File: config.mk
export PLATFORM = ihp-sg13g2
export DESIGN_NAME = mode_param_latch
export DESIGN_NICKNAME = d
export VERILOG_FILES = /design/src/rtl/mode_param_latch_pkg.sv /design/src/rtl/mode_param_latch_mux_n_param.sv /design/src/rtl/mode_param_latch.sv
export SDC_FILE = /design/constraint.sdc
export NUM_CORES = 1
export LEC_CHECK = 0
export ABC_AREA = 0
export BUFFER_PORTS_ARGS = -buffer_cell sg13g2_buf_2
export CORE_AREA = 25 25 97 100
export CTS_CLUSTER_SIZE = 6
export DETAILED_ROUTE_END_ITERATION = 10
export DIE_AREA = 0 0 122 125
export PLACE_DENSITY = 0.76
export SLEW_MARGIN = 25
export SYNTH_ARGS = -nofsm -noshare
export SYNTH_HDL_FRONTEND = slang
export SYNTH_SLANG_ARGS = --single-unit
File: constraint.sdc
create_clock -name i_clock -period 0.95 [get_ports i_clock]
set_input_delay 0.0475 -clock i_clock [delete_from_list [all_inputs] [get_ports i_clock]]
set_output_delay 0.0475 -clock i_clock [all_outputs]
set_load 0.01 [all_outputs]
File: src/rtl/mode_param_latch_pkg.sv
// mode_param_latch_pkg: shared FSM states, level/memory encodings and default fill.
package mode_param_latch_pkg;

    typedef enum logic [1:0] {
        IDLE   = 2'b00,
        LATCH  = 2'b01,
        LOCKED = 2'b10
    } state_t;

    typedef enum logic [1:0] {
        LVL_FACIL   = 2'd0,
        LVL_MEDIO   = 2'd1,
        LVL_DIFICIL = 2'd2
    } level_t;

    typedef enum logic [1:0] {
        MEM_FACIL         = 2'd0,
        MEM_MEDIA         = 2'd1,
        MEM_DIFICIL       = 2'd2,
        MEM_PERSONALIZADA = 2'd3
    } mem_t;

    localparam logic DEFAULT_FILL_BIT = 1'b1;

endpackage

File: src/rtl/mode_param_latch_mux_n_param.sv
// mux_n_param: combinational N-to-1 indexed mux; out-of-range index yields all ones.
module mux_n_param
    import mode_param_latch_pkg::*;
#(
    parameter int BITS = 4,
    parameter int N    = 12,
    localparam int IW  = $clog2(N) + 1
) (
    input  logic [N*BITS-1:0] i_data,
    input  logic [IW-1:0]     i_idx,
    output logic [BITS-1:0]   o_data
);

    always_comb begin
        o_data = {BITS{DEFAULT_FILL_BIT}};
        for (int k = 0; k < N; k++)
            if (i_idx == IW'(k)) o_data = i_data[k*BITS +: BITS];
    end

endmodule

File: src/rtl/mode_param_latch.sv
// mode_param_latch: handshake-latched level/memory selection driving a registered table entry.
module mode_param_latch
    import mode_param_latch_pkg::*;
#(
    parameter int BITS     = 4,
    parameter int N_LEVELS = 3,
    parameter int N_MEMS   = 4,
    localparam int LW      = (N_LEVELS > 1) ? $clog2(N_LEVELS) : 1,
    localparam int MW      = (N_MEMS > 1) ? $clog2(N_MEMS) : 1,
    localparam int N       = N_LEVELS * N_MEMS,
    localparam int IW      = $clog2(N) + 1
) (
    input  logic              i_clock,
    input  logic              i_reset,
    input  logic [N*BITS-1:0] i_table_in,
    input  logic [LW-1:0]     i_level_sel,
    input  logic [MW-1:0]     i_mem_sel,
    input  logic              i_load,
    input  logic              i_release,
    output logic              o_ready,
    output logic [BITS-1:0]   o_param_out,
    output logic              o_param_valid,
    output logic              o_sel_error
);

    state_t          r_state;
    logic [IW-1:0]   r_idx;
    logic [BITS-1:0] r_param;
    logic            r_valid;
    logic            r_error;
    logic            r_ready;
    logic [IW-1:0]   w_idx;
    logic            w_sel_ok;
    logic [BITS-1:0] w_entry;

    // Extra MSB on the comparisons keeps counts that equal 2**width from wrapping to 0.
    assign w_sel_ok = ({1'b0, i_level_sel} < (LW+1)'(N_LEVELS)) && ({1'b0, i_mem_sel} < (MW+1)'(N_MEMS));
    assign w_idx    = IW'(i_level_sel) * IW'(N_MEMS) + IW'(i_mem_sel);

    mux_n_param #(.BITS(BITS), .N(N)) u_mux (
        .i_data (i_table_in),
        .i_idx  (r_idx),
        .o_data (w_entry)
    );

    always_ff @(posedge i_clock) begin
        if (i_reset) begin
            r_state <= IDLE;
            r_idx   <= '0;
            r_param <= {BITS{DEFAULT_FILL_BIT}};
            r_valid <= 1'b0;
            r_error <= 1'b0;
            r_ready <= 1'b1;
        end else begin
            case (r_state)
                IDLE: if (i_load) begin
                    if (w_sel_ok) begin
                        r_idx   <= w_idx;
                        r_error <= 1'b0;
                        r_ready <= 1'b0;
                        r_state <= LATCH;
                    end else begin
                        r_error <= 1'b1;
                        r_param <= {BITS{DEFAULT_FILL_BIT}};
                    end
                end
                LATCH: begin
                    r_param <= w_entry;
                    r_valid <= 1'b1;
                    r_state <= LOCKED;
                end
                LOCKED: if (i_release) begin
                    r_valid <= 1'b0;
                    r_ready <= 1'b1;
                    r_state <= IDLE;
                end else begin
                    r_param <= w_entry;
                end
                default: begin
                    r_valid <= 1'b0;
                    r_ready <= 1'b1;
                    r_state <= IDLE;
                end
            endcase
        end
    end

    assign o_ready       = r_ready;
    assign o_param_out   = r_param;
    assign o_param_valid = r_valid;
    assign o_sel_error   = r_error;

endmodule

* Yosys cells after proc, flatten, opt, wreduce, memory -nomap -nowiden
Cells that the tools add are included.
** Storage, ports and cells
- Register bits after elaboration :: 14
- Input port bits :: 56
- Output and inout port bits :: 7
- Word-level logic and storage cells :: 64
** Cells by class
- $add $sub $neg :: 1
- $lt $le $gt $ge :: 1
- Eq/ne operators :: 18
- Muxes and demuxes :: 27
- Bitwise gates (word level) :: 2
- Reduce and logical (&&, ||, !) cells :: 9
** Operator list (count)
- 2-to-1 mux 4 bit :: 15
- == test 5 x 3 -> 1 bit, second input constant :: 4
- == test 5 x 4 -> 1 bit, second input constant :: 4
- case mux 4 bit (3 select lines) :: 1
- == test 5 x 2 -> 1 bit, second input constant :: 2
- != test 2 bit, second input constant :: 5
- AND reduction 4 bit :: 2
- 2-to-1 mux 2 bit :: 3
- case mux 1 bit (3 select lines) :: 2
- case mux 2 bit (3 select lines) :: 1
- AND reduction 3 bit :: 2
- adder 4 x 2 -> 5 bit :: 1
- == test 5 x 1 -> 1 bit, second input constant :: 1
- logical NOT 5 bit :: 1
- 2-to-1 mux 1 bit :: 5
- AND reduction 2 bit :: 2
- nonzero test 3 bit :: 1
- == test 2 x 1 -> 1 bit, second input constant :: 1
- == test 2 bit, second input constant :: 1
- logical NOT 2 bit :: 1
- less-than comparator 2 bit, second input constant :: 1
- inverter 1 bit :: 2

* Logic depth before layout (Yosys ltp)
Gate-level depths: netlist (run 1).
- Depth after elaboration :: 15
- Depth in mapped cells :: 7
- Depth with buffers taken out :: 5

* Hierarchy
From an unflattened synthesis (run 1), not the netlist that was laid out.
** Unflattened totals
- Cells, all modules :: 152
- Area total of the unflattened synthesis :: 2042.9 um^2
** Modules (own cells, without submodules)
- mode_param_latch :: instances 1, cells an instance 59, area an instance 1032.2 um^2, seq. area each 636.9 um^2
- mux_n_param :: instances 1, cells an instance 93, area an instance 1010.6 um^2, seq. area each 0.0 um^2

* Worst setup path after synthesis (run 1)
No wires, ideal clock.
- Path type :: register to register
- Start point :: register r_state[1]
- End point :: register r_param[2] (netlist: o_param_out[2])
- Library setup time :: 119 ps
- Arrival time :: 839 ps
- Data required time :: 831 ps
- Slack :: -8 ps
- Stages on the path, launching flop included :: 7
- Path buffers :: 1
- Period minus slack after synthesis :: 958 ps
- Cells stage by stage :: dfrbpq_1 -> buf_16 -> or2_1 -> o21ai_1 -> o21ai_1 -> a21o_1 -> a21o_1
** Between the ends
- Longest elaborated chain between the ends :: 3
- Elaborated cells between the ends (all ways) :: 9
- Classes of those cells :: eq/ne (5); mux (1); reduce/logical (3)
** Ends and longest elaborated chain
- start: declaration :: line mode_param_latch.sv:26 : state_t r_state;
- start signal: assignment :: line mode_param_latch.sv:48 : r_state <= IDLE;
- start signal: assignment :: line mode_param_latch.sv:61 : r_state <= LATCH;
- start signal: assignment :: line mode_param_latch.sv:70 : r_state <= LOCKED;
- == test 2 bit (tied with other cells) :: line mode_param_latch.sv:55 : case (r_state)
- != test 2 bit (no line) / nonzero test 3 bit (equally long branches)
- AND reduction 4 bit (no line)
- end signal: assignment :: line mode_param_latch.sv:50 : r_param <= {BITS{DEFAULT_FILL_BIT}};
- end signal: assignment :: line mode_param_latch.sv:64 : r_param <= {BITS{DEFAULT_FILL_BIT}};
- end signal: assignment :: line mode_param_latch.sv:68 : r_param <= w_entry;
- end: declaration :: line mode_param_latch.sv:28 : logic [BITS-1:0] r_param;
Parallel ways exist; a longest one is shown, timed or not.
A chain may end at the register's enable or synchronous reset.

* Worst setup path after layout (run 1)
- Start point :: register r_idx[0]
- End point :: register r_param[2] (netlist: o_param_out[2])
** Between the ends
- Longest elaborated chain between the ends :: 15
- Elaborated cells between the ends (all ways) :: 26
- Classes of those cells :: eq/ne (11); mux (14); reduce/logical (1)
** Ends and longest elaborated chain
- start: declaration :: line mode_param_latch.sv:27 : logic [IW-1:0] r_idx;
- start signal: assignment :: line mode_param_latch.sv:58 : r_idx <= w_idx;
- logical NOT 5 bit :: line mode_param_latch_mux_n_param.sv:17 : if (i_idx == IW'(k)) o_data = i_data[k*BITS +: BITS];
- 2-to-1 mux 4 bit (11 in a row) :: line mode_param_latch_mux_n_param.sv:17
- 2-to-1 mux 4 bit (*) :: line mode_param_latch_mux_n_param.sv:17
- 2-to-1 mux 4 bit :: line mode_param_latch.sv:72 : LOCKED: if (i_release) begin
- case mux 4 bit (3 select lines) (*) :: line mode_param_latch.sv:55
- end signal: assignment :: line mode_param_latch.sv:64
- end signal: assignment :: line mode_param_latch.sv:68
- end signal: assignment :: line mode_param_latch.sv:77 : r_param <= w_entry;
Every way passes the cells marked *; elsewhere a longest branch is shown, timed or not. The select of a mux whose other input is x is not followed.

==> results.md, run 1 <==
* Status: finished with violations
* Failing checks: setup timing
* Worst Path Arrival at 1120 ps
* Final core occ at 62.03%
* Number of setup violations in the final report at 4
* # diodes at 0
* Reg clk slew, reported paths at 50 ps
* Gr ovfl total at 0
* Final net count at 330
* Syn avg cell area at 13.95 um2
* Commonest cells after routing, fill and taps aside: buf_2, buf_1, o21ai_1
* Die Span Y at 125 um
* Fraction of layout cells with a size suffix above 1 at 32.23%
* Most common cell after layout, fill and taps aside: buf_2
* H-tree depth at 1
* DRT Pass-1 Iters at 4
* GRT Metal2 Usage at 13.43%
* Max-fanout violation count at 0
* Row count at 19
* Hpwl dp at 5.536 mm
* Initial Util at 43.73%
* Pwr per Cell Area at 465.2 nW/um2
* Hold-fix buffers at CTS at 0
* MaxCap Viol Count at 0
* Final hold vios at 0
* Tcrit/Tclk final at 111.1%
* F_max at 947.8 MHz
* CTS tree: built
* Worst Path Required at 1010 ps
* Post-Place Cells at 265
* Gr usage total at 5.584%
* Actual slew at the worst max-slew pin at 169.2 ps
* DRC viols at 0
* Flop and latch count out of synthesis at 13
* DRT Wirelength at 6.385 mm
* Leakage power at 0.1390 uW
* CTS Buf Count at 3
* Clock Sinks at 13
* Startpoint types: flip-flop
* Die X at 122 um
* Critical path class: reg2reg
* Peak supply drop at 9553 uV
* Worst rel slew slack at 93.25%
* Number of DRC markers in iteration 0 at 59
* IO Pins at 63
* Final non-filler cell total at 273
* WL/cell at 23.39 um
* Metal4 Track Usage GR at 0%
* Hold path cells at 2
* Worst hold path type: in2reg
* Synth unique cells at 32
* Worst Slack Setup Final at -105.1 ps
* Largest net degree at the start of global routing at 9
* Mapped Area at 2246 um2
* Core Region at 5137 um2
* Die ar. at 15250 um2
* Area delta synth->final at 41.84%
* Reg2reg path depth at 6
* N_taps at 0
* Slew Viols, Final at 0
* CTS root buffer: buf_4
* Grt peak-use layer: Metal2
* Filler cell count at 303
* Worst Setup End Kind: flip-flop
* RSZ-0062 raised after global routing: true
* Clock latency on the worst-skew pair at 170 ps
* GR Layer Usage Metal3 at 9.287%
* First-pass GRT wire length at 9.504 mm
* Yosys warning count at 1
* Routed vias at 1448
* Placed Area at 3041 um2
* Worst clock skew at 0.7009 ps
* Sequential share of the synthesized area at 28.35%
* Fin crit period at 1055 ps
* GP Congestion at 0.5509
* Initial antenna violation count at 0
* Max Root-Sink Buffers at 2
* IO Port Bufs at 62
* Synthesized instance count at 161
* Cell area after layout at 3186 um2
* Vias in the first global route at 1533
* Largest fanout on the critical path at 7
* Routed Antenna Nets at 0
* Via density at 5.304
## sequential cells by signal, summed over array words and instances (netlist names)
name           cells
r_state            2
o_param_valid      1
o_param_out        4
o_ready            1
r_idx              4
o_sel_error        1
## stage by stage
step	setup WS [ps]	power, uW	setup TNS (ps)	hold WS [ps]
global route	-151.5	1556	-545.6	65.33
floorplan	0.08504	1051	0	106.2
global placement	-99.96	1216	-286.4	243.6
finish	-105.1	1482	-236.5	62.87
CTS	-70.64	1481	-224.2	58.21
detailed placement	-152.5	1222	-380.7	247.0
## cell type report
class | instances | area (um2) | share of cell area (%)
Clock buffer | 3 | 43.55 | 1.367
Multi-Input combinational cell | 129 | 1363 | 42.77
Sequential cell | 13 | 644.1 | 20.22
Clock inverter | 1 | 5.443 | 0.1708
Timing Repair Buffer | 105 | 987.0 | 30.98
Inverter | 9 | 48.99 | 1.538
Tie cell | 13 | 94.35 | 2.961
## path summary, 6_finish.rpt
| check | from | endpoint | slack, ps |
|---|---|---|---|
| setup / recovery | r_idx[0] | o_param_out[2] | -110 |
| hold / removal | i_reset | r_idx[3] | 60 |
| setup reg to reg | r_idx[0] | o_param_out[2] | -110 |
| hold reg to reg | o_sel_error | o_sel_error | 300 |
## metal layers
layer | wire (um) | up-vias
Metal1 | - | 802
Metal2 | 3314 | 625
Metal3 | 2959 | 21
Metal5 | 0 | -
Metal4 | 112 | 0
## cells by family (layout without fill, tap and decap cells)
| logic type | Yosys count | count (layout) | share of synthesized area [%] |
|---|---|---|---|
| xor gates and xnor gates | 2 | 2 | 1.293 |
| other | 1 | 13 | 0.3231 |
| muxes | 9 | 9 | 7.351 |
| and+or+nand+nor | 67 | 67 | 27.63 |
| AOI/OAI and AO/OA | 51 | 51 | 23.42 |
| buffers and inverters | 18 | 118 | 11.63 |
| DFF | 13 | 13 | 28.35 |
## cells in the mapped netlist
cell type / number / area (um2)
and3_1: 2 / 25.40
nand3_1: 1 / 9.072
and2_1: 4 / 36.29
nand2b_1: 10 / 90.72
or4_1: 1 / 14.52
nor2b_1: 6 / 54.43
nor4_1: 1 / 10.89
or2_1: 2 / 18.14
nor2_1: 9 / 65.32
mux2_2: 1 / 19.96
a22oi_1: 5 / 54.24
mux2_1: 8 / 145.2
buf_16: 2 / 90.72
nor2_2: 1 / 10.89
o21ai_1: 20 / 181.4
buf_1: 1 / 7.258
nand2_1: 10 / 72.58
dfrbpq_1: 13 / 636.9
xor2_1: 1 / 14.52
nor2b_2: 1 / 12.70
tiehi: 1 / 7.258
a221oi_1: 6 / 87.09
a21o_1: 6 / 76.20
nand4_1: 1 / 10.89
nand3b_1: 5 / 63.50
buf_4: 3 / 43.55
inv_1: 9 / 48.99
nor3_1: 11 / 99.79
a21oi_1: 14 / 127.0
buf_8: 3 / 70.76
or3_1: 2 / 25.40
xnor2_1: 1 / 14.52
## critical path, cell delays in order, from the launching register on
cell and delay [ps]:
dfrbpq_2 230, buf_2 100, mux2_2 180, nor3_2 100, o21ai_1 100, a21o_1 130
a21o_1 110
## report_power, final
| part | total [uW] | switching (uW) | internal [uW] |
|---|---|---|---|
| Sequential | 797 | 25.5 | 771 |
| Combinational | 443 | 196 | 246 |
| Clock | 243 | 123 | 120 |
## timing repair
action	CTS	global route
endpoints found under the setup margin	4	6
resized for setup	11	4
pin swaps	13	2
setup buffers	4	0
Note: power is estimated with default switching activity, not from simulation.
==> run 2, diff against run 1 <==
--- a/config.mk
+++ b/config.mk
@@ -11,6 +11,7 @@
 export CTS_CLUSTER_SIZE = 6
 export DETAILED_ROUTE_END_ITERATION = 10
 export DIE_AREA = 0 0 122 125
+export GPL_TIMING_DRIVEN = 0
 export PLACE_DENSITY = 0.76
 export SLEW_MARGIN = 25
 export SYNTH_ARGS = -nofsm -noshare
==> run 2 against run 1 <==
Against the previous run:
- the run still ends with setup timing unresolved
- die area is the same
- sequential share of layout area down 1.7 points
- register-to-register slack worse by 40 ps
- cell count is 2.6% lower
- first-iteration DRC count increased by 25%
- critical path depth rose by 4
- global-route usage up 0.82 points
- count of clock-buffer cells in the layout did not move
- total power is 6.4% higher
- sequential cell count is the same
- maximum frequency decreased by 3.6%
==> results.md, run 2 (same netlist as run 1, synthesis figures left out) <==
* Worst Setup End Kind: flip-flop
* Worst rel slew slack at 93.17%
* WL/cell at 26.61 um
* Hpwl dp at 5.446 mm
* Via density at 5.714
* Tcrit/Tclk final at 115.2%
* Gr ovfl total at 0
* Worst Slack Setup Final at -144.5 ps
* DRC viols at 0
* Hold WS at 57.03 ps
* Actual slew at the worst max-slew pin at 171.2 ps
* Pwr Total at 1576 uW
* Fraction of layout cells with a size suffix above 1 at 39.47%
* CTS tree: built
* Worst Path Required at 990 ps
* Max Root-Sink Buffers at 2
* RSZ-0062 raised after global routing: true
* Initial antenna violation count at 0
* Filler cell count at 268
* Final net count at 323
* Metal3 WL at 3.070 mm
* MaxCap Viol Count at 0
* Pwr per Cell Area at 451.4 nW/um2
* DRT Wirelength at 7.078 mm
* Placed Area at 2961 um2
* Core Region at 5137 um2
* DRT Pass-1 Iters at 4
* First-pass GRT wire length at 10.63 mm
* Slew Viols, Final at 0
* Worst clock skew at 3.166 ps
* Clock latency on the worst-skew pair at 180 ps
* Leakage power at 0.1333 uW
* H-tree depth at 1
* Max-fanout violation count at 0
* CTS root buffer: buf_4
* Die ar. at 15250 um2
* Commonest cells after routing, fill and taps aside: buf_2, o21ai_1, buf_1
* Cell area after layout at 3493 um2
* Number of setup violations in the final report at 4
* F_max at 913.6 MHz
* Initial Util at 43.73%
* Critical path class: reg2reg
* Row count at 19
* Status: finished with violations
* Die Span Y at 125 um
* Reg clk slew, reported paths at 50 ps
* Most common cell after layout, fill and taps aside: buf_2
* IO Port Bufs at 62
* Clock Sinks at 13
* Number of DRC markers in iteration 0 at 74
* Gr usage total at 6.406%
* Routed vias at 1520
* Worst Path Arrival at 1130 ps
* Routed Antenna Nets at 0
* Peak supply drop at 11680 uV
* Startpoint types: flip-flop
* Vias in the first global route at 1515
* GP Congestion at 0.5566
* Die X at 122 um
* Largest fanout on the critical path at 8
* Failing checks: setup timing
* Multi-input gate area at 1372 um2
* CTS Buf Count at 3
* DR WL Metal4 at 272 um
* Final hold vios at 0
* IO Pins at 63
* Area delta synth->final at 55.49%
* # diodes at 0
* Sequential cell area at 645.9 um2
* Worst hold path type: in2reg
* Wl on Metal2 at 3.735 mm
* Largest net degree at the start of global routing at 9
* N_taps at 0
* Fin crit period at 1095 ps
run 2: cell count changes in the layout (fill, tap and decap cells not counted), sizes merged:
cell / before / now
buf: 108 / 101
run 2: stage by stage:
step           setup WS [ps]  instances  util, %  TNS (ps)
2_1_floorplan        0.08504        173        -         0
3_3_place_gp          -191.0        235    56.38    -602.8
3_5_place_dp          -491.2        244    57.65     -2512
4_1_cts               -142.4        265    67.08    -403.9
5_1_grt               -242.1        266    68.00    -844.8
6_report              -144.5        266    68.00    -484.2
run 2: repair_timing:
item                                    4_1_cts  5_1_grt
hold buffers                                  0        0
gates resized for setup                      59        5
pin swaps                                    18       12
setup buffers                                20        2
endpoints found under the setup margin       12        8
cloned                                        0        0
run 2: worst max-delay path, stage by stage, from the launching register on:
cell and delay [ps]:
dfrbpq_2 200, buf_8 80, buf_16 80, buf_16 70, buf_16 70, nand2b_1 50
o21ai_1 60, a21oi_1 100, buf_1 90, nand2_1 50, o21ai_1 100
run 2: worst paths after layout:
path / end / cells past startpoint / startpoint / slack [ps]
min reg2reg: o_sel_error / 2 / o_sel_error / 290
max: o_param_out[1] / 10 / r_idx[0] / -140
min: o_sel_error / 2 / i_reset / 60
max reg2reg: o_param_out[1] / 10 / r_idx[0] / -140
run 2: per-layer routing:
metal   GRT usage, %  part of all wire (%)
Metal2         16.49                    53
Metal3         9.698                    43
Metal4        0.1210                   3.8
Metal5             0                     0
run 2: cell type report:
class                           instances  share of cell area [%]
Sequential cell                        13                   18.49
Tie cell                               13                   2.701
Clock buffer                            3                   1.247
Inverter                                9                   1.818
Buffer                                  6                   4.000
Timing Repair Buffer                   92                   32.31
Multi-Input combinational cell        129                   39.27
Clock inverter                          1                  0.1558
run 2: power breakdown:
part | switching [uW] | total [uW] | internal [uW]
Clock | 114 | 234 | 120
Sequential | 19.9 | 792 | 773
Combinational | 230 | 550 | 320
==> run 3, diff against run 2 <==
--- a/config.mk
+++ b/config.mk
@@ -6,13 +6,14 @@
 export NUM_CORES = 1
 export LEC_CHECK = 0
 export ABC_AREA = 0
-export BUFFER_PORTS_ARGS = -buffer_cell sg13g2_buf_2
-export CORE_AREA = 25 25 97 100
+export ABC_CLOCK_PERIOD_IN_PS = 1100
+export BUFFER_PORTS_ARGS = -buffer_cell sg13g2_buf_4
+export CORE_AREA = 25 25 94 97
 export CTS_CLUSTER_SIZE = 6
 export DETAILED_ROUTE_END_ITERATION = 10
-export DIE_AREA = 0 0 122 125
+export DIE_AREA = 0 0 119 122
 export GPL_TIMING_DRIVEN = 0
-export PLACE_DENSITY = 0.76
+export PLACE_DENSITY = 0.79
 export SLEW_MARGIN = 25
 export SYNTH_ARGS = -nofsm -noshare
 export SYNTH_HDL_FRONTEND = slang
==> constraint.sdc (replaced) <==
create_clock -name i_clock -period 1.1 [get_ports i_clock]
set_input_delay 0.055 -clock i_clock [delete_from_list [all_inputs] [get_ports i_clock]]
set_output_delay 0.055 -clock i_clock [all_outputs]
set_load 0.01 [all_outputs]
==> run 3 against run 2 <==
Against the previous run:
- the run still ends with setup timing unresolved
- sequential share of layout area decreased by 0.82 points
- cell count down 2.3%
- via count is 1.9% higher
- total power shrank 15%
- maximum frequency decreased by 5.0%
- clock skew rose by 5.5 ps
- clock power shrank 32%
- critical path type unchanged
- highest routed layer unchanged
==> results.md, run 3 (same netlist as run 1, synthesis figures left out) <==
* Worst rel slew slack at 91.35%
* Filler cell count at 202
* Gr ovfl total at 0
* Tcrit/Tclk final at 104.8%
* CTS tree: built
* Number of setup violations in the final report at 4
* TNS Setup at -152.9 ps
* Commonest cells after routing, fill and taps aside: buf_4, o21ai_1, a21oi_1, tiehi, nor3_1
* Clock Sinks at 13
* Routed Antenna Nets at 0
* Worst Path Required at 1160 ps
* Clock latency on the worst-skew pair at 180 ps
* Max Root-Sink Buffers at 2
* DRC viols at 0
* Crit path max-delay family: compound AO/OA/AOI/OAI gates
* Pre-CTS setup slack at -365.9 ps
* Routed vias at 1549
* Core Region at 4638 um2
* GP Congestion at 0.5959
* CP peak stage delay at 230 ps
* Peak supply drop at 5216 uV
* CTS root buffer: buf_2
* Vias in the first global route at 1548
* WP buf/inv at 1
* Final non-filler cell total at 260
* Startpoint types: flip-flop
* Actual slew at the worst max-slew pin at 216.9 ps
* F_max at 867.8 MHz
* Most common cell after layout, fill and taps aside: buf_4
* Initial antenna violation count at 0
* Worst Path Arrival at 1210 ps
* Hpwl dp at 5.845 mm
* Pwr per Cell Area at 365.1 nW/um2
* Initial Util at 48.44%
* Worst hold path type: in2reg
* IO Port Bufs at 62
* Max-fanout violation count at 0
* Fraction of layout cells with a size suffix above 1 at 38.08%
* Hold-fix buffers at CTS at 0
* Status: finished with violations
* Final net count at 317
* Multi-input gate area at 1355 um2
* Largest net degree at the start of global routing at 9
* Fin crit period at 1152 ps
* Gr usage total at 7.080%
* H-tree depth at 1
* Failing checks: setup timing
* Sequential cell area at 645.9 um2
* Reg clk slew, reported paths at 80 ps
* # diodes at 0
* CTS Buf Count at 3
* Worst Slack Setup Final at -52.36 ps
* WL/cell at 29.42 um
* DRT Pass-1 Iters at 4
* N_taps at 0
* Worst Setup End Kind: flip-flop
* First-pass GRT wire length at 11.15 mm
* Area delta synth->final at 62.68%
* MaxCap Viol Count at 0
* IO Pins at 63
* Worst clock skew at 8.710 ps
* Die Span Y at 122 um
* Die X at 119 um
* Row count at 18
* Leakage power at 0.1002 uW
* Post-Place Cells at 244
* Via density at 5.958
* Crit-path slowest cell: dfrbpq_2
* Number of DRC markers in iteration 0 at 132
* Slew Viols, Final at 0
* Final hold vios at 0
* Die ar. at 14520 um2
* Largest fanout on the critical path at 4
* RSZ-0062 raised after global routing: true
* Critical path class: reg2reg
* DRT Wirelength at 7.649 mm
* CP cell instances: buf_1, mux2_1, nor2b_1, or4_1, a221oi_1, a21o_1
[run 3: worst paths after layout]
path	startpoint	end	slack, ps	cells past startpoint
worst max register to register	r_idx[1]	o_param_out[2]	-50	6
worst max-delay path	r_idx[1]	o_param_out[2]	-50	6
worst min register to register	o_sel_error	o_sel_error	310	2
worst min-delay path	i_reset	o_sel_error	40	2
[run 3: per-layer routing]
layer,routed length [um],track usage (%),up-vias
Metal4,357,0,0
Metal2,3828,18.30,716
Metal5,0,0,-
Metal1,-,-,772
Metal3,3463,11.00,61
[run 3: through the flow]
stage | cell area, um2 | utilization [%] | total power, uW | hold WS (ps)
finish | 3654 | 78.80 | 1334 | 40.05
global route | 3654 | 78.80 | 1391 | 30.06
CTS | 3603 | 77.70 | 1311 | 32.75
detailed placement | 3299 | 71.13 | 1105 | 230.6
global placement | 3233 | 69.72 | 1087 | 228.2
floorplan | 2333 | - | 908.0 | 113.7
[run 3: where the power goes]
part	internal (uW)	total (uW)	switching, uW
clock	57.8	159	101
sequential	661	678	16.2
combinational	301	498	197
[run 3: worst register-to-register path: stages (launching register included)]
cell and delay [ps]:
dfrbpq_2 230, buf_1 90, mux2_1 160, nor2b_1 60, or4_1 210, a221oi_1 150, a21o_1 140
[run 3: cell type report]
class                      count  share of cell area [%]
multi-input combinational    129                   37.09
timing repair buffer          84                   34.91
sequential                    13                   17.68
buffer                         8                   5.462
tie                           13                   2.582
inverter                       9                   1.390
clock buffer                   3                  0.7448
clock inverter                 1                  0.1490
[run 3: what timing repair did]
item / CTS / global route
setup buffers: 9 / 4
setup endpoints to repair: 8 / 7
pin swaps: 10 / 16
gates resized for setup: 35 / 9
